This run uses the ASAP7 PDK with modified .lib files. The gates' delay, capacitance and power values were changed, so the results differ from those of the original ASAP7. The other PDK files (.lef, .gds, wire RC) are unchanged.

==> src/rtl/seg7_scan_driver_pkg.sv <==
// Shared definitions for the 4-digit seven-segment scan driver: display constants,
// the active-low hex glyph table and the digit-scan state encoding.
package seg7_defs;

  localparam int DIGITS = 4;
  localparam logic [6:0] SEG_OFF = 7'h7F;
  localparam logic [3:0] AN_OFF  = 4'b1111;

  // Active-low glyphs, bit order {g,f,e,d,c,b,a}, indexed by nibble value.
  localparam logic [6:0] HEX7_LUT [16] = '{
    7'h40, 7'h79, 7'h24, 7'h30, 7'h19, 7'h12, 7'h02, 7'h78,
    7'h00, 7'h10, 7'h08, 7'h03, 7'h46, 7'h21, 7'h06, 7'h0E
  };

  typedef enum logic [1:0] {
    SCAN0 = 2'd0,
    SCAN1 = 2'd1,
    SCAN2 = 2'd2,
    SCAN3 = 2'd3
  } scan_state_e;

  // Index of the most significant non-zero nibble; 0 when the whole value is zero.
  function automatic logic [1:0] top_digit(input logic [15:0] v);
    logic [1:0] msd;
    msd = 2'd0;
    for (int k = 1; k < DIGITS; k++) begin
      if (v[4*k +: 4] != 4'h0) msd = 2'(k);
    end
    return msd;
  endfunction

endpackage

==> src/rtl/seg7_scan_driver_hex7_decode.sv <==
// Combinational 4-bit to 7-segment decoder, active-low cathodes {g..a}.
module hex7_decode
  import seg7_defs::*;
(
  input  logic [3:0] nibble_i,
  output logic [6:0] seg_o
);

  assign seg_o = HEX7_LUT[nibble_i];

endmodule

==> src/rtl/seg7_scan_driver.sv <==
// Multiplexes a 16-bit hex value onto a 4-digit common-anode display with tear-free
// frame-boundary updates. Define LEADING_ZERO_BLANK_EN to suppress leading zero digits.
module seg7_scan_driver
  import seg7_defs::*;
#(
  parameter int unsigned CLK_HZ     = 100_000_000,
  parameter int unsigned REFRESH_HZ = 1_000
) (
  input  logic        clk,
  input  logic        reset,
  input  logic [15:0] value,
  input  logic        load,
  input  logic        blank,
  output logic [6:0]  seg,
  output logic [3:0]  an,
  output logic        frame_tick
);

  localparam int unsigned DIV = CLK_HZ / REFRESH_HZ;
  localparam int unsigned PW  = (DIV > 1) ? $clog2(DIV) : 1;
  localparam logic [PW-1:0] PRESC_LAST = PW'(DIV - 1);

  scan_state_e     state_q, state_d;
  logic [PW-1:0]   presc_q, presc_d;
  logic [15:0]     pending_q, pending_d;
  logic [15:0]     shadow_q, shadow_d;
  logic [3:0]      an_q, an_d;
  logic [6:0]      seg_q, seg_d;
  logic            wrap_q;
  logic            frame_tick_q;

  logic            step;
  logic            wrap;
  logic [1:0]      idx;
  logic [3:0]      nibble;
  logic [6:0]      dec_seg;
  logic            lit;

  assign step = (presc_q == PRESC_LAST);
  assign wrap = step && (state_q == SCAN3);
  assign idx  = state_q;

  // NOTE: sequential state is written with <= so every register samples pre-edge values.
  always_ff @(posedge clk) begin
    if (reset) state_q <= SCAN0;
    else       state_q <= state_d;
  end

  // NOTE: every comb output gets a default first so no path leaves it unassigned (no latch).
  always_comb begin
    state_d = state_q;
    if (step) begin
      case (state_q)
        SCAN0:   state_d = SCAN1;
        SCAN1:   state_d = SCAN2;
        SCAN2:   state_d = SCAN3;
        SCAN3:   state_d = SCAN0;
        default: state_d = SCAN0;
      endcase
    end
  end

  assign nibble = shadow_q[{idx, 2'b00} +: 4];

  hex7_decode u_hex7_decode (
    .nibble_i (nibble),
    .seg_o    (dec_seg)
  );

  always_comb begin
`ifdef LEADING_ZERO_BLANK_EN
    lit = (idx <= top_digit(shadow_q));
`else
    lit = 1'b1;
`endif
    an_d  = AN_OFF;
    seg_d = SEG_OFF;
    if (!blank && lit) begin
      an_d  = ~(4'b0001 << idx);
      seg_d = dec_seg;
    end
  end

  // A load coinciding with the frame wrap bypasses pending so it shows this frame.
  always_comb begin
    presc_d   = step ? '0 : presc_q + 1'b1;
    pending_d = load ? value : pending_q;
    shadow_d  = shadow_q;
    if (wrap) shadow_d = load ? value : pending_q;
  end

  always_ff @(posedge clk) begin
    if (reset) begin
      presc_q      <= '0;
      pending_q    <= '0;
      shadow_q     <= '0;
      an_q         <= AN_OFF;
      seg_q        <= SEG_OFF;
      wrap_q       <= 1'b0;
      frame_tick_q <= 1'b0;
    end else begin
      presc_q      <= presc_d;
      pending_q    <= pending_d;
      shadow_q     <= shadow_d;
      an_q         <= an_d;
      seg_q        <= seg_d;
      wrap_q       <= wrap;
      frame_tick_q <= wrap_q;
    end
  end

  assign seg        = seg_q;
  assign an         = an_q;
  assign frame_tick = frame_tick_q;

endmodule
==> config.mk <==
export PLATFORM = asap7
export DESIGN_NAME = seg7_scan_driver
export DESIGN_NICKNAME = d
export VERILOG_FILES = /design/src/rtl/seg7_scan_driver_pkg.sv /design/src/rtl/seg7_scan_driver_hex7_decode.sv /design/src/rtl/seg7_scan_driver.sv
export SDC_FILE = /design/constraint.sdc
export NUM_CORES = 1
export LEC_CHECK = 0
export ABC_AREA = 1
export BC_NLDM_LIB_FILES = /design/modified/asap7sc7p5t_AO_RVT_FF_nldm_211120.lib /design/modified/asap7sc7p5t_INVBUF_RVT_FF_nldm_220122.lib /design/modified/asap7sc7p5t_OA_RVT_FF_nldm_211120.lib /design/modified/asap7sc7p5t_SIMPLE_RVT_FF_nldm_211120.lib /design/modified/asap7sc7p5t_SEQ_RVT_FF_nldm_220123.lib
export BUFFER_PORTS_ARGS = -buffer_cell BUFx2_ASAP7_75t_R
export CAP_MARGIN = 25
export CORE_ASPECT_RATIO = 1.75
export CORE_UTILIZATION = 40
export CORNER = BC
export DETAILED_ROUTE_END_ITERATION = 10
export GPL_ROUTABILITY_DRIVEN = 0
export MAX_ROUTING_LAYER = M5
export SYNTH_ARGS = -nofsm -noshare
export SYNTH_HDL_FRONTEND = slang
export SYNTH_SLANG_ARGS = --single-unit
==> constraint.sdc <==
# times in ps, capacitances in fF
create_clock -name clk -period 140 [get_ports clk]
set_input_delay 7 -clock clk [delete_from_list [all_inputs] [get_ports clk]]
set_output_delay 7 -clock clk [all_outputs]
set_load 5 [all_outputs]
==> asap7_excerpts/config.mk <==
# Excerpt of asap7/config.mk
# The design's config.mk overrides what is set with ?=.
export DONT_USE_CELLS          = *x1p*_ASAP7* *xp*_ASAP7*
export DONT_USE_CELLS          += SDF* ICG*
export IO_PLACER_H             ?= M4
export IO_PLACER_V             ?= M5
export MIN_ROUTING_LAYER       ?= M2
export MIN_CLK_ROUTING_LAYER   ?= M4
export MAX_ROUTING_LAYER       ?= M7
==> asap7_excerpts/tech.lef <==
# Excerpt of asap7/lef/asap7_tech_1x_201209.lef
LAYER M1
  TYPE ROUTING ;
  DIRECTION VERTICAL ;
  PITCH 0.036 ;
  WIDTH 0.018 ;
END M1
LAYER M2
  TYPE ROUTING ;
  DIRECTION HORIZONTAL ;
  WIDTH 0.018 ;
  PITCH 0.045 0.036 ;
END M2
LAYER M3
  TYPE ROUTING ;
  DIRECTION VERTICAL ;
  PITCH 0.036 ;
  WIDTH 0.018 ;
END M3
LAYER M4
  TYPE ROUTING ;
  DIRECTION HORIZONTAL ;
  PITCH 0.048 ;
  WIDTH 0.024 ;
END M4
LAYER M5
  TYPE ROUTING ;
  DIRECTION VERTICAL ;
  PITCH 0.048 ;
  WIDTH 0.024 ;
END M5
LAYER M6
  TYPE ROUTING ;
  DIRECTION HORIZONTAL ;
  PITCH 0.064 ;
  WIDTH 0.032 ;
END M6
LAYER M7
  TYPE ROUTING ;
  DIRECTION VERTICAL ;
  PITCH 0.064 ;
  WIDTH 0.032 ;
  TYPE ROUTING ;
  DIRECTION VERTICAL ;
END M7
# Excerpt of asap7/lef/asap7sc7p5t_28_R_1x_220121a.lef
SITE asap7sc7p5t
  CLASS CORE ;
  SIZE 0.054 BY 0.270 ;
END asap7sc7p5t
==> asap7_excerpts/setRC.tcl <==
# Excerpt of asap7/setRC.tcl
# Resistance in kohm and capacitance in fF, per um of wire. Final timing uses extracted values instead.
set_layer_rc -layer M2 -resistance 4.62311E-02 -capacitance 1.84542E-01
set_layer_rc -layer M3 -resistance 3.63251E-02 -capacitance 1.53955E-01
set_layer_rc -layer M4 -resistance 2.03083E-02 -capacitance 1.89434E-01
set_layer_rc -layer M5 -resistance 1.93005E-02 -capacitance 1.71593E-01
set_layer_rc -layer M6 -resistance 1.18619E-02 -capacitance 1.76146E-01
set_layer_rc -layer M7 -resistance 1.25311E-02 -capacitance 1.47030E-01
set_wire_rc -signal -resistance 3.23151E-02 -capacitance 1.73323E-01
set_wire_rc -clock -resistance 5.13971E-02 -capacitance 1.44549E-01
==> asap7_excerpts/modified/cells.lib <==
/* Modified .lib (not the original ASAP7 values) */
/* An excerpt, not the whole library; the values are the modified ones that the flow read. Cells:
   for some kinds of gate, the type with the most total area after synthesis of the first run. It
   also covers part of the worst setup path after synthesis of the first run. Some of that path's
   arcs have their delay table, with only the index points near the path's slews and loads. The
   other tables are samples, cut to their first index points. All files have the units and
   conditions of the first. Other cells, attributes and tables are omitted. */
/* /design/modified/asap7sc7p5t_AO_RVT_FF_nldm_211120.lib (modified) */
library (asap7sc7p5t_AO_RVT_FF_nldm_211120) {
  delay_model : table_lookup;
  capacitive_load_unit (1,ff);
  leakage_power_unit : "1pW";
  time_unit : "1ps";
  voltage_unit : "1V";
  nom_voltage : 0.77;
  lu_table_template (delay_template_7x7_x1) {
    variable_1 : input_net_transition;
    variable_2 : total_output_net_capacitance;
  }
  cell (AO21x1_ASAP7_75t_R) {
    area : 0.08748;
    leakage_power () {
      value : 218.98;
    }
    pin (Y) {
      direction : output;
      function : "(A1 * A2) + (B)";
      timing () {
        related_pin : "A1";
        timing_sense : positive_unate;
        timing_type : combinational;
        cell_rise (delay_template_7x7_x1) {
          index_1 ("5, 10");
          index_2 ("0.72, 1.44, 2.88");
          values ( \
            "10.4597, 12.3893, 15.8454", \
            "11.2044, 13.1372, 16.5888" \
          );
        }
      }
    }
    pin (A1) {
      direction : input;
      capacitance : 0.663409;
    }
    pin (A2) {
      direction : input;
      capacitance : 0.678565;
    }
    pin (B) {
      direction : input;
      capacitance : 0.678875;
    }
  }
}
/* /design/modified/asap7sc7p5t_INVBUF_RVT_FF_nldm_220122.lib (modified) */
library (asap7sc7p5t_INVBUF_RVT_FF_nldm_211120) {
  lu_table_template (delay_template_7x7_x1) {
    variable_1 : input_net_transition;
    variable_2 : total_output_net_capacitance;
  }
  cell (BUFx12f_ASAP7_75t_R) {
    area : 0.26244;
    leakage_power () {
      value : 887.162;
    }
    pin (Y) {
      direction : output;
      function : "A";
      timing () {
        related_pin : "A";
        timing_sense : positive_unate;
        timing_type : combinational;
        cell_fall (delay_template_7x7_x1) {
          index_1 ("5, 10, 20");
          index_2 ("11.52, 23.04, 46.08");
          values ( \
            "12.459, 15.053, 19.6937", \
            "13.8867, 16.5003, 21.1107", \
            "16.5775, 19.2066, 23.8296" \
          );
        }
      }
    }
    pin (A) {
      direction : input;
      capacitance : 3.20015;
    }
  }
  cell (INVx1_ASAP7_75t_R) {
    area : 0.04374;
    leakage_power () {
      value : 42.4011;
    }
    pin (Y) {
      direction : output;
      function : "!A";
      timing () {
        related_pin : "A";
        timing_sense : negative_unate;
        timing_type : combinational;
        cell_rise (delay_template_7x7_x1) {
          index_1 ("5, 10, 20");
          index_2 ("0.72, 1.44");
          values ( \
            "4.53029, 6.25288", \
            "5.8195, 7.71972", \
            "7.64398, 10.168" \
          );
        }
      }
    }
    pin (A) {
      direction : input;
      capacitance : 0.772599;
    }
  }
}
/* /design/modified/asap7sc7p5t_OA_RVT_FF_nldm_211120.lib (modified) */
library (asap7sc7p5t_OA_RVT_FF_nldm_211120) {
  lu_table_template (delay_template_7x7_x1) {
    variable_1 : input_net_transition;
    variable_2 : total_output_net_capacitance;
  }
  cell (OAI21x1_ASAP7_75t_R) {
    area : 0.11664;
    leakage_power () {
      value : 184.065;
    }
    pin (Y) {
      direction : output;
      function : "(!A1 * !A2) + (!B)";
      timing () {
        related_pin : "A2";
        timing_sense : negative_unate;
        timing_type : combinational;
        cell_rise (delay_template_7x7_x1) {
          index_1 ("5, 10");
          index_2 ("2.88, 5.76");
          values ( \
            "9.49975, 14.7786", \
            "10.3764, 15.6629" \
          );
        }
      }
    }
    pin (A1) {
      direction : input;
      capacitance : 1.63576;
    }
    pin (A2) {
      direction : input;
      capacitance : 1.42417;
    }
    pin (B) {
      direction : input;
      capacitance : 1.82013;
    }
  }
}
/* /design/modified/asap7sc7p5t_SIMPLE_RVT_FF_nldm_211120.lib (modified) */
library (asap7sc7p5t_SIMPLE_RVT_FF_nldm_250407) {
  lu_table_template (delay_template_7x7) {
    variable_1 : input_net_transition;
    variable_2 : total_output_net_capacitance;
  }
  power_lut_template (power_template_7x7) {
    variable_1 : input_transition_time;
    variable_2 : total_output_net_capacitance;
  }
  cell (AND2x2_ASAP7_75t_R) {
    area : 0.08748;
    cell_leakage_power : 193.746;
    leakage_power () {
      value : 193.746;
    }
    pin (Y) {
      direction : output;
      function : "(A * B)";
      internal_power () {
        related_pin : "B";
        rise_power (power_template_7x7) {
          index_1 ("5, 10, 20");
          index_2 ("1.44, 2.88");
          values ( \
            "0.975931, 1.00852", \
            "0.961174, 0.989661", \
            "0.942603, 0.960223" \
          );
        }
      }
    }
    pin (A) {
      direction : input;
      capacitance : 0.661667;
    }
    pin (B) {
      direction : input;
      capacitance : 0.675103;
    }
  }
  cell (AND2x4_ASAP7_75t_R) {
    area : 0.1458;
    pin (Y) {
      direction : output;
      function : "(A * B)";
      timing () {
        related_pin : "B";
        timing_sense : positive_unate;
        timing_type : combinational;
        cell_rise (delay_template_7x7) {
          index_1 ("5, 10, 20");
          index_2 ("5.76, 11.52");
          values ( \
            "9.59622, 12.0993", \
            "10.4391, 12.9421", \
            "11.943, 14.4452" \
          );
        }
      }
    }
    pin (A) {
      direction : input;
      capacitance : 1.3201;
    }
    pin (B) {
      direction : input;
      capacitance : 1.27214;
    }
  }
  cell (MAJx2_ASAP7_75t_R) {
    area : 0.13122;
    cell_leakage_power : 197.251;
    leakage_power () {
      value : 197.251;
    }
    pin (Y) {
      direction : output;
      function : "(A * B) + (A * C) + (B * C)";
      timing () {
        related_pin : "A";
        timing_sense : positive_unate;
        timing_type : combinational;
        cell_rise (delay_template_7x7) {
          index_1 ("5, 10, 20");
          index_2 ("1.44, 2.88");
          values ( \
            "10.2149, 11.7953", \
            "11.1027, 12.6807", \
            "12.8589, 14.4322" \
          );
        }
      }
    }
    pin (A) {
      direction : input;
      capacitance : 0.686493;
    }
    pin (B) {
      direction : input;
      capacitance : 1.30073;
    }
    pin (C) {
      direction : input;
      capacitance : 1.12014;
    }
  }
  cell (NAND2x1_ASAP7_75t_R) {
    area : 0.08748;
    cell_leakage_power : 100.041;
    leakage_power () {
      value : 100.041;
    }
    pin (Y) {
      direction : output;
      function : "(!A) + (!B)";
    }
    pin (A) {
      direction : input;
      capacitance : 1.10056;
    }
    pin (B) {
      direction : input;
      capacitance : 1.10216;
    }
  }
  cell (NAND2x2_ASAP7_75t_R) {
    area : 0.1458;
    pin (Y) {
      direction : output;
      function : "(!A) + (!B)";
      timing () {
        related_pin : "A";
        timing_sense : negative_unate;
        timing_type : combinational;
        cell_rise (delay_template_7x7) {
          index_1 ("10, 20");
          index_2 ("1.44, 2.88, 5.76");
          values ( \
            "8.22679, 10.0131, 13.4815", \
            "10.7582, 12.8963, 16.5149" \
          );
        }
      }
    }
    pin (A) {
      direction : input;
      capacitance : 2.14107;
    }
    pin (B) {
      direction : input;
      capacitance : 2.2662;
    }
  }
  cell (NOR2x1_ASAP7_75t_R) {
    area : 0.08748;
    cell_leakage_power : 73.3966;
    leakage_power () {
      value : 73.3966;
    }
    pin (Y) {
      direction : output;
      function : "(!A * !B)";
      internal_power () {
        related_pin : "B";
        rise_power (power_template_7x7) {
          index_1 ("5, 10");
          index_2 ("0.72, 1.44, 2.88");
          values ( \
            "0.716816, 0.733381, 0.746705", \
            "0.698398, 0.712136, 0.73024" \
          );
        }
      }
    }
    pin (A) {
      direction : input;
      capacitance : 1.547;
    }
    pin (B) {
      direction : input;
      capacitance : 1.56795;
    }
  }
  cell (NOR2x2_ASAP7_75t_R) {
    area : 0.1458;
    pin (Y) {
      direction : output;
      function : "(!A * !B)";
      timing () {
        related_pin : "A";
        timing_sense : negative_unate;
        timing_type : combinational;
        cell_fall (delay_template_7x7) {
          index_1 ("5, 10, 20");
          index_2 ("1.44, 2.88");
          values ( \
            "4.85285, 6.11248", \
            "5.91266, 7.18515", \
            "7.50092, 9.114" \
          );
        }
      }
    }
    pin (A) {
      direction : input;
      capacitance : 2.9938;
    }
    pin (B) {
      direction : input;
      capacitance : 3.16174;
    }
  }
  cell (OR2x2_ASAP7_75t_R) {
    area : 0.08748;
    cell_leakage_power : 171.946;
    leakage_power () {
      value : 171.946;
    }
    pin (Y) {
      direction : output;
      function : "(A) + (B)";
      timing () {
        related_pin : "A";
        timing_sense : positive_unate;
        timing_type : combinational;
        cell_rise (delay_template_7x7) {
          index_1 ("5, 10");
          index_2 ("1.44, 2.88, 5.76");
          values ( \
            "9.57008, 11.1481, 13.93", \
            "10.6157, 12.1897, 14.9768" \
          );
        }
      }
    }
    pin (A) {
      direction : input;
      capacitance : 0.757837;
    }
    pin (B) {
      direction : input;
      capacitance : 0.755095;
    }
  }
  cell (XOR2x2_ASAP7_75t_R) {
    area : 0.16038;
    cell_leakage_power : 274.433;
    leakage_power () {
      value : 274.433;
    }
    pin (Y) {
      direction : output;
      function : "(A * !B) + (!A * B)";
      timing () {
        related_pin : "A";
        timing_sense : non_unate;
        timing_type : combinational;
        cell_rise (delay_template_7x7) {
          index_1 ("5, 10");
          index_2 ("1.44, 2.88, 5.76");
          values ( \
            "14.7867, 16.4416, 19.2587", \
            "15.7259, 17.3835, 20.2" \
          );
        }
      }
    }
    pin (A) {
      direction : input;
      capacitance : 1.03566;
    }
    pin (B) {
      direction : input;
      capacitance : 1.12501;
    }
  }
}
/* /design/modified/asap7sc7p5t_SEQ_RVT_FF_nldm_220123.lib (modified) */
library (asap7sc7p5t_SEQ_RVT_FF_nldm_220123) {
  lu_table_template (delay_template_7x7) {
    variable_1 : input_net_transition;
    variable_2 : total_output_net_capacitance;
  }
  power_lut_template (passive_power_template_7x1) {
    variable_1 : input_transition_time;
  }
  cell (DFFHQNx1_ASAP7_75t_R) {
    area : 0.2916;
    leakage_power () {
      value : 213.991;
    }
    pin (QN) {
      direction : output;
      function : "IQN";
      timing () {
        related_pin : "CLK";
        timing_sense : non_unate;
        timing_type : rising_edge;
        cell_fall (delay_template_7x7) {
          index_1 ("5, 10");
          index_2 ("0.72, 1.44, 2.88");
          values ( \
            "20.2992, 22.5471, 26.1863", \
            "21.26, 23.5098, 27.1499" \
          );
        }
      }
    }
    pin (CLK) {
      direction : input;
      capacitance : 0.50635;
      internal_power () {
        when : "(!D * !QN)";
        fall_power (passive_power_template_7x1) {
          index_1 ("5, 10, 20");
          values ( \
            "0.832129, 0.825412, 0.819434" \
          );
        }
      }
    }
    pin (D) {
      direction : input;
      capacitance : 0.602709;
    }
    ff (IQN,IQNN) {
      clocked_on : "CLK";
      next_state : "!D";
    }
  }
}
Results with the modified .lib:
* Word level (Yosys, flattened, before mapping)
Memory sizes are Yosys's and may differ from the RTL's. A register that Yosys moved wholly into a read port is not among the register bits.
Index checks and enable logic that the tools add are counted.
** Operators by class
- Add/subtract/negate cells :: 1
- Equal/unequal tests :: 4
- Shifts and indexed selects :: 2
- Multiplexer cells :: 2
- Bitwise logic cells :: 2
- Reduce and logical (&&, ||, !) cells :: 4
** Operators with widths (count)
- $add A17 B1 Y17 const B :: 1
- $eq A17 B17 Y1 const B :: 1
- $mux W16 :: 1
- $shiftx A16 B5 Y4 :: 1
- $pmux W2 S4 :: 1
- $not A4 Y5 :: 1
- $eq A2 B2 Y1 const B :: 2
- $not A4 Y4 :: 1
- $reduce_or A2 Y1 :: 2
- $shl A1 B2 Y4 const A :: 1
- $eq A2 B1 Y1 const B :: 1
- $logic_not A2 Y1 :: 1
- $logic_and A1 B1 Y1 :: 1
** Storage, ports and cells
- Register bits after elaboration :: 57
- ROM bits :: 112
- Output and inout bits :: 12
- Memories :: 1
** Memories
- (no name shown) :: depth 16, bits a word 7, read ports 1, clocked after memory_dff 1, wr ports 0, line seg7_scan_driver_hex7_decode.sv:9 : assign seg_o = HEX7_LUT[nibble_i];

* Depth between registers and ports, before layout
Gate-level depths: netlist of the first run.
- Word-level depth :: 2
- Depth in mapped cells :: 9
- Mapped depth without buffers :: 8

* By module
Synthesis of the first run repeated with hierarchy kept, for this count alone.
** Unflattened totals
- Cell total of the unflattened synthesis :: 372
- Area total of the unflattened synthesis :: 45.781 µm²
** By module, submodules not included
- seg7_scan_driver :: times used 1, cells each 338, area each 42.574 µm², sequential area each 18.662 µm²
- hex7_decode :: times used 1, cells each 34, area each 3.208 µm², sequential area each 0.000 µm²

* Least setup slack after synthesis of the first run
OpenSTA, ideal clock, no wires.
- Kind :: register to register
- Start point :: register state_q[0], in the netlist idx[0]
- End point :: register seg_q[1], in the netlist seg[1]
- Library setup time :: 9.6 ps
- Arrival :: 120.7 ps
- Data required time :: 130.4 ps
- Path slack :: 9.7 ps
- Stages on the path, launching flop included :: 10
- Clock period less this slack :: 130.3 ps
- Path through :: DFFHQNx1 BUFx6f BUFx12f AND2x2 OAI21x1 AND2x4 NOR2x2 OAI21x1 NAND2x1 NAND2x2
** On the way
- Longest elaborated chain between the ends :: 2
** Ends and longest elaborated chain
- start: declaration :: line seg7_scan_driver.sv:23 : scan_state_e state_q, state_d;
- start signal: assignment :: line seg7_scan_driver.sv:46 : else state_q <= state_d;
- $shiftx A16 B5 Y4 :: line seg7_scan_driver.sv:63 : assign nibble = shadow_q[{idx, 2'b00} +: 4];
- $not A4 Y5 (implied by the code) :: line seg7_scan_driver_hex7_decode.sv:9
- end: declaration :: line seg7_scan_driver.sv:28 : logic [6:0] seg_q, seg_d;
Every way passes these cells.
A chain may end at the register's enable or synchronous reset.

* Worst setup path in the final report of the first run
- Start point :: register presc_q[4]
- End point :: register presc_q[14]
** On the way
- Longest elaborated chain between the ends :: 2
- Elaborated cells on any way between the ends :: 3
- Those cells by class :: add/sub: 1; eq/ne: 1; reduce/logical: 1
** Ends and longest elaborated chain
- start: declaration :: line seg7_scan_driver.sv:24 : logic [PW-1:0] presc_q, presc_d;
- start signal: assignment :: line seg7_scan_driver.sv:102 : presc_q <= presc_d;
- parallel branches: the longest is 2 deep, another holds $add A17 B1 Y17
Several ways; the timed one is not identified.

* Cells and area after synthesis of the first run, for the excerpt's cell types
** Cells by type
- DFFHQNx1 :: count 64, total area 18.662 µm²
- NOR2x1 :: count 49, total area 4.287 µm²
- AND2x2 :: count 46, total area 4.024 µm²
- NAND2x1 :: count 30, total area 2.624 µm²
- INVx1 :: count 45, total area 1.968 µm²
- AO21x1 :: count 21, total area 1.837 µm²
- XOR2x2 :: count 9, total area 1.443 µm²
- OAI21x1 :: count 12, total area 1.400 µm²
- OR2x2 :: count 16, total area 1.400 µm²
- NAND2x2 :: count 4, total area 0.583 µm²
- BUFx12f :: count 2, total area 0.525 µm²
- AND2x4 :: count 2, total area 0.292 µm²
- NOR2x2 :: count 2, total area 0.292 µm²
- MAJx2 :: count 1, total area 0.131 µm²
- other types (13) :: count 73, total area 7.042 µm²
- total :: count 376, total area 46.510 µm²

* Worst setup path after synthesis of the first run, arc by arc
OpenSTA, ideal clock, no wires.
** Launch
- Kind :: register to register
- Clock arrival at the launching flip-flop :: 0.0 ps
** Arc by arc
- DFFHQNx1 :: pins CLK -> QN, edge in and out rise -> fall, input slew 0.0 ps, fanout 1, output load 1.64 fF, arc delay 22.1 ps
- BUFx6f :: pins A -> Y, edge in and out fall -> fall, input slew 11.6 ps, fanout 8, output load 11.39 fF, arc delay 16.2 ps
- BUFx12f :: pins A -> Y, edge in and out fall -> fall, input slew 11.7 ps, fanout 10, output load 12.04 fF, arc delay 14.5 ps
- AND2x2 :: pins B -> Y, edge in and out fall -> fall, input slew 8.6 ps, fanout 1, output load 1.42 fF, arc delay 8.8 ps
- OAI21x1 :: pins A2 -> Y, edge in and out fall -> rise, input slew 4.2 ps, fanout 2, output load 3.53 fF, arc delay 10.6 ps
- AND2x4 :: pins B -> Y, edge in and out rise -> rise, input slew 18.8 ps, fanout 5, output load 6.44 fF, arc delay 12.1 ps
- NOR2x2 :: pins A -> Y, edge in and out rise -> fall, input slew 7.9 ps, fanout 2, output load 2.53 fF, arc delay 6.4 ps
- OAI21x1 :: pins A2 -> Y, edge in and out fall -> rise, input slew 7.7 ps, fanout 3, output load 3.95 fF, arc delay 11.9 ps
- NAND2x1 :: pins B -> Y, edge in and out rise -> fall, input slew 20.4 ps, fanout 1, output load 2.08 fF, arc delay 10.3 ps
- NAND2x2 :: pins A -> Y, edge in and out fall -> rise, input slew 13.5 ps, fanout 1, output load 0.60 fF, arc delay 8.0 ps
** At the end point
- Arrival :: 120.7 ps
- Data required time :: 130.4 ps
- Path slack :: 9.7 ps

Results with the modified .lib:
==> results of run 1 <==
==> cell families (layout without fill, tap and decap cells) <==
family / count (synthesis) / count (layout) / synth area share
compound gates: 47 / 47 / 0.104
flops: 64 / 64 / 0.401
buf+inv: 63 / 142 / 0.0850
simple gates: 191 / 191 / 0.373
fa+ha+maj: 1 / 1 / 0.00282
xor+xnor: 10 / 10 / 0.0345
==> power groups by stage <==
stage / registers [mW] / logic (mW) / clock network, mW
after global placement: 0.837 / 0.135 / 0
after global routing: 0.812 / 0.177 / 0.727
after floorplan: 0.837 / 0.0990 / 0
after CTS: 0.812 / 0.171 / 0.705
after detailed placement: 0.837 / 0.136 / 0
final: 0.812 / 0.171 / 0.697
==> sequential cells by signal, indices dropped and copies added, names as in the netlist <==
| name | cells |
|---|---|
| an | 4 |
| frame_tick | 1 |
| idx | 2 |
| pending_q | 16 |
| presc_q | 17 |
| seg | 7 |
| shadow_q | 16 |
| wrap_q | 1 |
==> path summary, 6_finish.rpt <==
kind / slack (ps) / startpoint / cells past startpoint / endpoint
setup / recovery: 8 / presc_q[4] / 6 / presc_q[14]
hold / removal: 0.3 / value[3] / 5 / pending_q[3]
setup reg to reg: 8 / presc_q[4] / 6 / presc_q[14]
hold reg to reg: 21 / wrap_q / 1 / frame_tick
==> through the flow <==
step	setup WS (ps)	total power, mW	std cells	util
2_1_floorplan	9.68	0.936	376	-
3_5_place_dp	7.48	0.973	508	0.451
3_3_place_gp	9.43	0.972	508	0.451
6_report	8.12	1.68	559	0.487
5_1_grt	4.65	1.72	559	0.487
4_1_cts	8.54	1.69	558	0.487
==> worst max-delay path, delay by kind of cell, from the launching register on <==
kind,cells,cell delay (ps)
AND/OR/NAND/NOR,4,70
flip-flops,1,28
AO/OA/AOI/OAI,1,16
buffers and inverters,1,12
==> cells in the final DEF, fill, tap and decap left out <==
| master | Yosys | layout |
|---|---|---|
| AND4x1 | 8 | 8 |
| OR4x1 | 2 | 2 |
| OA21x2 | 3 | 3 |
| MAJx2 | 1 | 1 |
| INVx2 | 2 | 4 |
| DFFHQNx1 | 64 | 64 |
| AO21x1 | 21 | 21 |
| AND2x4 | 2 | 2 |
| BUFx2 | 7 | 68 |
| NOR2x1 | 49 | 49 |
| AND2x2 | 46 | 46 |
| NAND2x2 | 4 | 4 |
| BUFx8 | 0 | 2 |
| INVx5 | 1 | 1 |
| NAND2x1 | 30 | 30 |
| OAI21x1 | 12 | 12 |
| BUFx4 | 0 | 9 |
| INVx1 | 45 | 45 |
| NOR2x2 | 2 | 2 |
| BUFx3 | 2 | 9 |
| AOI21x1 | 11 | 11 |
| INVx3 | 0 | 1 |
| OR2x2 | 16 | 16 |
| XOR2x2 | 9 | 9 |
| AND3x2 | 1 | 1 |
| AND3x1 | 31 | 31 |
| XNOR2x2 | 1 | 1 |
| BUFx6f | 3 | 3 |
==> layer usage <==
metal / track usage / part of all wire / vias to the layer above
M1: - / - / 1316
M2: 0.102 / 0.35 / 1549
M3: 0.137 / 0.56 / 64
M4: 0.0197 / 0.049 / 32
M5: 0.0264 / 0.042 / 0
M6: - / 0 / 0
M7: - / 0 / -
==> cell type report <==
class	instances	area share
Clock buffer	13	0.0255
Clock inverter	3	0.00342
Inverter	48	0.0395
Multi-Input combinational cell	249	0.431
Sequential cell	64	0.337
Tap cell	104	0.0547
Timing Repair Buffer	78	0.109
==> repair_timing <==
item	CTS	global route
endpoints found under the hold margin	37	1
setup buffers	0	0
hold buffers	34	1
==> results.sh, run 1 <==
export IMPL_syn_avg_cell_area_sq_um=0.124
export IMPL_num_antenna_cells=0
export IMPL_p_switching_mw=0.332
export IMPL_whs_ps=0.286
export IMPL_coreArea_sq_um=114
export IMPL_grt_pass1_wl_microns=1240
export IMPL_relSlewSlack=0.810
export IMPL_clockBufferDepth=2
export IMPL_worstPathArrival_ps=170
export IMPL_pwr_share_comb=0.102
export IMPL_grt_pass1_vias=3045
export IMPL_regArea_sq_um=18.7
export IMPL_swShare=0.198
export IMPL_postLayoutCellArea_sq_um=55.4
export IMPL_yosysUniqueCellTypes=27
export IMPL_cp_max_fo=15
export IMPL_synth_most_common_cell="DFFHQNx1"
export IMPL_drt_m2_wl_microns=254
export IMPL_critical_path_required_ps=179
export IMPL_ir_drop_mv=5.99
export IMPL_power_internal_mw=1.35
export IMPL_postPlaceCellArea_sq_um=51.3
export IMPL_finClkSkew_ps=2.41
export IMPL_cts_tree="built"
export IMPL_nets=470
export IMPL_netlist_area_leader_share=0.401
export IMPL_powerDensity_nw_per_um2=30300
export IMPL_clk_pin_slew_ps=14
export IMPL_die_h_microns=16.3
export IMPL_ys_seq_area_frac=0.401
export IMPL_die_area_sq_um=165
export IMPL_synth_ff_latch_count=64
export IMPL_finalSetupTns_ps=0
export IMPL_yosysWarnings=1
export IMPL_grt_max_degree=22
export IMPL_path_class="flip-flop to flip-flop"
export IMPL_routedWlPerCell_microns=1.31
export IMPL_drive_gt1_frac=0.400
export IMPL_dp_hpwl_microns=570
export IMPL_final_fill_count=620
export IMPL_cts_root_buffer="BUFx4"
export IMPL_startpoint_type="flip-flop"
export IMPL_hp_class="input port to flip-flop"
export IMPL_globalRouteOverflowTotal=0
export IMPL_start_util=0.409
export IMPL_synthArstFlopShare=0
export IMPL_drcViolationCount=0
export IMPL_synth_area_leaders="DFFHQNx1 40%, NOR2x1 9.2%, AND2x2 8.7%, AND3x1 5.8%, NAND2x1 5.6%"
export IMPL_synth_ff_type="DFFHQNx1"
export IMPL_wl_microns=735
export IMPL_ctsResizeCount=0
export IMPL_grt_usage=0.0772
export IMPL_multi_input_area_sq_um=23.9
export IMPL_ios=32
export IMPL_setup_viol=0
export IMPL_wl_m3_microns=412
export IMPL_areaGrowthSynthToFinish_pct=19.2
export IMPL_status="finished, final reports clean"
export IMPL_hold_viol=0
export IMPL_syn_inst=376
export IMPL_worstMarginPinSlew_ps=60.9
export IMPL_drv_slew=0
export IMPL_die_w_microns=10.2
export IMPL_fin_crit_sh=0.942
export IMPL_slowest_delay_ps=28
export IMPL_dr_pass1_iters=4
export IMPL_cts_sinks=64
export IMPL_wl_m4_microns=36
export IMPL_cp_slowest_cell="DFFHQNx1"
export IMPL_syn_num_nets=396
export IMPL_ant_nets=0
export IMPL_p_leak_nw=61.3
export IMPL_route_vias_total=2961
export IMPL_vias_per_cell=5.30
export IMPL_path_cells="INVx1 > AND2x2 > AND4x1 > AND3x1 > NOR2x1 > OA21x2"
export IMPL_drt_iter0_markers=26
export IMPL_io_buffers=31
export IMPL_finalCriticalPeriod_ps=132
export IMPL_max_freq_ghz=7.58
export IMPL_p_seq_frac=0.483
export IMPL_synth_area_sq_um=46.5
export IMPL_max_cap_violations=0
export IMPL_htree_levels=3
export IMPL_worstSkewPairLatency_ps=42
export IMPL_p_clk_frac=0.415
export IMPL_row_count=52
export IMPL_rsz0062_at_grt="false"
export IMPL_cts_inserted_buffers=9
export IMPL_yosysTopAreaCell="DFFHQNx1"
export IMPL_synth_common_cells="64 x DFFHQNx1, 49 x NOR2x1, 46 x AND2x2"
export IMPL_worstSetupEndpointType="flip-flop"
Note: power is estimated with default switching activity, not from simulation.
==> run 2: changes to the inputs <==
--- a/config.mk
+++ b/config.mk
@@ -5,7 +5,7 @@
 export SDC_FILE = /design/constraint.sdc
 export NUM_CORES = 1
 export LEC_CHECK = 0
-export ABC_AREA = 1
+export ABC_AREA = 0
 export BC_NLDM_LIB_FILES = /design/modified/asap7sc7p5t_AO_RVT_FF_nldm_211120.lib /design/modified/asap7sc7p5t_INVBUF_RVT_FF_nldm_220122.lib /design/modified/asap7sc7p5t_OA_RVT_FF_nldm_211120.lib /design/modified/asap7sc7p5t_SIMPLE_RVT_FF_nldm_211120.lib /design/modified/asap7sc7p5t_SEQ_RVT_FF_nldm_220123.lib
 export BUFFER_PORTS_ARGS = -buffer_cell BUFx2_ASAP7_75t_R
 export CAP_MARGIN = 25
Results with the modified .lib:
==> results.sh, run 2 <==
export IMPL_status="complete, but fails checks"
export IMPL_violations="setup timing"
export IMPL_globalRouteOverflowTotal=0
export IMPL_cts_inserted_buffers=9
export IMPL_worstMarginPinSlew_ps=67.9
export IMPL_syn_inst=304
export IMPL_worstSetupEndpointType="flip-flop"
export IMPL_placedCellCount=438
export IMPL_largest_register_ffs=17
export IMPL_clk_pin_slew_ps=15
export IMPL_synth_area_leaders="DFFHQNx1 45%, AND3x1 7.0%, NAND2x1 7.0%, OA211x2 6.8%, INVx1 4.2%"
export IMPL_slowest_delay_ps=29
export IMPL_hold_start="value[9]"
export IMPL_dp_hpwl_microns=474
export IMPL_die_h_microns=15.4
export IMPL_grt_pass1_wl_microns=1150
export IMPL_drv_slew=0
export IMPL_finalCriticalPeriod_ps=143
export IMPL_hp_class="input port to flip-flop"
export IMPL_ant_nets=0
export IMPL_netlist_area_leader_share=0.452
export IMPL_r2r_start="presc_q[4]"
export IMPL_route_vias_total=2766
export IMPL_cp_startpoint="presc_q[4]"
export IMPL_row_count=49
export IMPL_yosysUniqueCellTypes=30
export IMPL_p_leak_nw=59.6
export IMPL_startpoint_type="flip-flop"
export IMPL_ff2ff_setup_slack_ps=-3
export IMPL_drive_gt1_frac=0.452
export IMPL_relSlewSlack=0.788
export IMPL_cts_root_buffer="BUFx4"
export IMPL_cts_sinks=64
export IMPL_whs_ps=3.97
export IMPL_worst_slack_ps=-3.37
export IMPL_die_w_microns=9.68
export IMPL_htree_levels=3
export IMPL_synth_area_sq_um=41.3
export IMPL_max_freq_ghz=6.98
export IMPL_synth_ff_latch_count=64
export IMPL_start_util=0.410
export IMPL_synthArstFlopShare=0
export IMPL_worstPathArrival_ps=179
export IMPL_fin_total_pwr_mw=1.61
export IMPL_ys_seq_area_frac=0.452
export IMPL_hold_viol=0
export IMPL_syn_num_nets=324
export IMPL_syn_avg_cell_area_sq_um=0.136
export IMPL_grt_max_degree=42
export IMPL_yosysWarnings=1
export IMPL_ios=32
export IMPL_wl_microns=672
export IMPL_finalSetupTns_ps=-7.92
export IMPL_synth_most_common_cell="DFFHQNx1"
export IMPL_coreArea_sq_um=101
export IMPL_ir_drop_mv=6.46
export IMPL_stdcell_count=496
export IMPL_nets=413
export IMPL_finClkSkew_ps=2.92
export IMPL_num_antenna_cells=0
export IMPL_areaGrowthSynthToFinish_pct=26.3
export IMPL_synth_ff_type="DFFHQNx1"
export IMPL_worstSkewPairLatency_ps=42
export IMPL_reg_top3="presc_q: 17 flops, pending_q: 16 flops, shadow_q: 16 flops"
export IMPL_utilization=0.518
export IMPL_cp_max_fo=4
export IMPL_io_buffers=31
export IMPL_rsz0062_at_grt="true"
export IMPL_path_cells="OR5x1 > OR5x1 > OR4x2 > BUFx3 > NAND2x1 > AND3x1"
export IMPL_routedWlPerCell_microns=1.35
export IMPL_max_cap_violations=0
export IMPL_grt_pass1_vias=2735
export IMPL_crit_top_cell="OR5x1"
export IMPL_die_area_sq_um=150
export IMPL_yosysTopAreaCell="DFFHQNx1"
export IMPL_powerDensity_nw_per_um2=30800
export IMPL_vias_per_cell=5.58
export IMPL_drcViolationCount=0
export IMPL_critical_path_required_ps=176
export IMPL_fin_crit_sh=1.02
export IMPL_synth_common_cells="64 x DFFHQNx1, 40 x INVx1, 33 x AND3x1, 33 x NAND2x1, 24 x OA211x2"
export IMPL_path_class="flip-flop to flip-flop"
export IMPL_cp_slowest_cell="OR5x1"
export IMPL_grt_usage=0.0782
export IMPL_drt_iter0_markers=43
export IMPL_cts_tree="built"
export IMPL_clockBufferDepth=2
export IMPL_dr_pass1_iters=3
export IMPL_regMostFlops="presc_q"
export IMPL_layout_common_cells="70 x BUFx2, 62 x DFFHQNx1, 39 x INVx1"
export IMPL_final_common_cell="BUFx2"
export IMPL_setup_viol=9
run 2: cell count changes after synthesis, moves of 11 or more:
cell,change
AOI21x1,-11
AO21x1,-11
NOR2x1,-45
AND2x2,-37
OA211x2,+24
run 2: what timing repair did:
item,4_1_cts,5_1_grt
gates cloned,2,1
resized for setup,1,3
endpoints found under the hold margin,45,0
setup buffers,1,2
endpoints found under the setup margin,21,23
pin swaps,4,3
hold buffers,36,0
run 2: worst max-delay path, delay by kind of cell (launching register included):
kind	cells	cell delay (ps)
buffers and inverters	1	15
DFF	1	25
and+or+nand+nor	5	96
run 2: area by class of cell:
type                            instances  area (sq um)
Clock buffer                           12          1.24
Clock inverter                          4         0.248
Fill cell                             556          48.6
Inverter                               40          1.76
Multi-Input combinational cell        186          20.0
Sequential cell                        64          18.7
Tap cell                               98          2.86
Timing Repair Buffer                   92          7.35
run 2: worst paths after layout:
path	endpoint	cells after the start
setup / recovery	idx[1]	6
hold / removal	pending_q[9]	4
setup reg to reg	idx[1]	6
hold reg to reg	frame_tick	2
run 2: cell families (layout without fill, tap and decap cells):
family / count (synthesis) / count (layout) / synth area share
adder cells (fa/ha/maj): 1 / 1 / 0.00318
AND/OR/NAND/NOR: 116 / 118 / 0.260
AO/OA/AOI/OAI: 63 / 63 / 0.194
buffers and inverters: 56 / 148 / 0.0755
XOR/XNOR: 4 / 4 / 0.0155
flip-flops: 64 / 64 / 0.452
run 2: metrics by stage:
step	instance area [sq um]	setup WS, ps
2_1_floorplan	41.6	-22.4
3_3_place_gp	47.3	-5.60
3_5_place_dp	47.3	-6.46
4_1_cts	51.8	-3.65
5_1_grt	52.2	-8.13
6_report	52.2	-3.37
run 2: power by group:
part,total [mW],switching [mW],leakage [nW],internal [mW]
sequential,0.814,0.00817,14.5,0.806
combinational,0.159,0.0543,43.3,0.104
clock,0.635,0.246,1.76,0.389
total,1.61,0.309,59.6,1.30
run 2: routing by layer:
layer / up-vias / routed length [microns] / GRT usage
M1: 1235 / - / -
M2: 1443 / 257 / 0.115
M3: 66 / 356 / 0.126
M4: 22 / 32 / 0.0196
M5: 0 / 26 / 0.0315
M6: 0 / 0 / -
M7: - / 0 / -
==> run 3: changes to the inputs <==
--- a/config.mk
+++ b/config.mk
@@ -14,7 +14,6 @@
 export CORNER = BC
 export DETAILED_ROUTE_END_ITERATION = 10
 export GPL_ROUTABILITY_DRIVEN = 0
-export MAX_ROUTING_LAYER = M5
 export SYNTH_ARGS = -nofsm -noshare
 export SYNTH_HDL_FRONTEND = slang
 export SYNTH_SLANG_ARGS = --single-unit
Results with the modified .lib:
==> results.sh, run 3 (synthesized netlist as in run 2, its figures left out) <==
export IMPL_stdcell_count=495
export IMPL_die_w_microns=9.68
export IMPL_grt_max_degree=42
export IMPL_worstMarginPinSlew_ps=53.6
export IMPL_placedCellCount=438
export IMPL_crit_buf_inv=1
export IMPL_finClkSkew_ps=2.45
export IMPL_crit_family="simple AND/OR/NAND/NOR gates"
export IMPL_regArea_sq_um=18.7
export IMPL_hp_class="input port to flip-flop"
export IMPL_final_common_cell="BUFx2"
export IMPL_relSlewSlack=0.832
export IMPL_drv_slew=0
export IMPL_holdPathStages=4
export IMPL_clockBufferDepth=2
export IMPL_grt_usage=0.0602
export IMPL_hold_viol=0
export IMPL_num_antenna_cells=0
export IMPL_worstSkewPairLatency_ps=42
export IMPL_critical_path_required_ps=176
export IMPL_ios=32
export IMPL_ir_drop_mv=7.79
export IMPL_wl_m4_microns=40
export IMPL_path_cells="OR5x1 > OR5x1 > OR4x2 > BUFx3 > NAND2x1 > AND3x1"
export IMPL_worst_slack_ps=-4.49
export IMPL_cts_root_buffer="BUFx4"
export IMPL_worstSetupEndpointType="flip-flop"
export IMPL_powerDensity_nw_per_um2=33000
export IMPL_wl_microns=670
export IMPL_max_cap_violations=0
export IMPL_cp_slowest_cell="OR5x1"
export IMPL_drcViolationCount=0
export IMPL_reg_top3="presc_q: 17 flops, pending_q: 16 flops, shadow_q: 16 flops"
export IMPL_preCtsSetupSlack_ps=-6.96
export IMPL_drt_m2_wl_microns=250
export IMPL_row_count=49
export IMPL_routedWlPerCell_microns=1.35
export IMPL_startpoint_type="flip-flop"
export IMPL_cp_max_fo=4
export IMPL_layout_common_cells="70 x BUFx2, 62 x DFFHQNx1, 39 x INVx1"
export IMPL_htree_levels=3
export IMPL_cts_inserted_buffers=9
export IMPL_largest_register_ffs=17
export IMPL_coreArea_sq_um=101
export IMPL_worstPathArrival_ps=181
export IMPL_multi_input_area_sq_um=19.9
export IMPL_finalCriticalPeriod_ps=144
export IMPL_ff2ff_setup_slack_ps=-4
export IMPL_start_util=0.410
export IMPL_vias_per_cell=5.68
export IMPL_drt_iter0_markers=49
export IMPL_die_area_sq_um=150
export IMPL_grt_pass1_vias=2771
export IMPL_route_vias_total=2811
export IMPL_regMostFlops="presc_q"
export IMPL_crit_top_cell="OR5x1"
export IMPL_setup_viol=13
export IMPL_violations="setup timing"
export IMPL_cts_tree="built"
export IMPL_max_freq_ghz=6.92
export IMPL_path_class="flip-flop to flip-flop"
export IMPL_rsz0062_at_grt="true"
export IMPL_areaGrowthSynthToFinish_pct=26.4
export IMPL_p_leak_nw=59.4
export IMPL_fin_crit_sh=1.03
export IMPL_clk_pin_slew_ps=14
export IMPL_nets=412
export IMPL_globalRouteOverflowTotal=0
export IMPL_status="complete, but fails checks"
export IMPL_io_buffers=31
export IMPL_dr_pass1_iters=2
export IMPL_grt_pass1_wl_microns=1150
export IMPL_drive_gt1_frac=0.448
export IMPL_final_fill_count=540
export IMPL_dp_hpwl_microns=474
export IMPL_slowest_delay_ps=29
export IMPL_die_h_microns=15.4
export IMPL_cts_sinks=64
export IMPL_cp_num_cells=6
export IMPL_ff2ff_path_depth=6
export IMPL_ant_nets=0
export IMPL_wl_m3_microns=354
## run 3: changes by cell type in the layout (fill, tap and decap cells not counted), sizes merged
cell	previous run	this run
BUF	104	105
INV	44	42
## run 3: final cells by class
class                   count  area share
flip-flops and latches     64       0.358
repair buffers             91       0.139
inverters                  40      0.0338
clock inverters             2     0.00279
clock buffers              14      0.0304
multi-input cells         186       0.381
well taps                  98      0.0547
## run 3: timing repair
action | 4_1_cts | 5_1_grt
resized for setup | 1 | 1
gates cloned | 3 | 0
pin swaps | 4 | 4
hold endpoints to repair | 45 | 0
setup buffers | 1 | 1
hold buffers | 36 | 0
setup endpoints to repair | 20 | 25
## run 3: tightest hold or removal path, delay by kind of cell
family	cells	cell delay, ps
compound gates	1	15
buf+inv	3	30
## run 3: worst paths after layout
path                     from           end
setup / recovery   presc_q[4]        idx[1]
hold reg to reg   presc_q[16]   presc_q[16]
setup reg to reg   presc_q[4]        idx[1]
hold / removal       value[8]  pending_q[8]
## run 3: power by group
group | switching (mW) | total (mW) | internal [mW]
sequential | 0.00814 | 0.814 | 0.806
clock | 0.248 | 0.751 | 0.503
combinational | 0.0544 | 0.159 | 0.104
total | 0.310 | 1.72 | 1.41
## run 3: stage by stage
stage | hold slack, ps | cell area (sq um) | total power, mW | util | TNS [ps]
after global routing | 1.34 | 52.2 | 1.76 | 0.518 | -79.3
after CTS | 2.62 | 52.1 | 1.73 | 0.517 | -8.37
final | 3.66 | 52.2 | 1.72 | 0.518 | -22.1
after floorplan | 4.16 | 41.6 | 0.925 | - | -299
after global placement | 18.7 | 47.3 | 0.962 | 0.470 | -80.0
after detailed placement | 18.7 | 47.3 | 0.962 | 0.470 | -104
## run 3: routing by layer
layer	up-vias	GRT usage	share of wire
M7	-	0	0
M6	0	0	0
M5	0	0.0293	0.037
M4	26	0.0255	0.060
M3	70	0.127	0.53
M2	1482	0.111	0.37
M1	1233	-	-
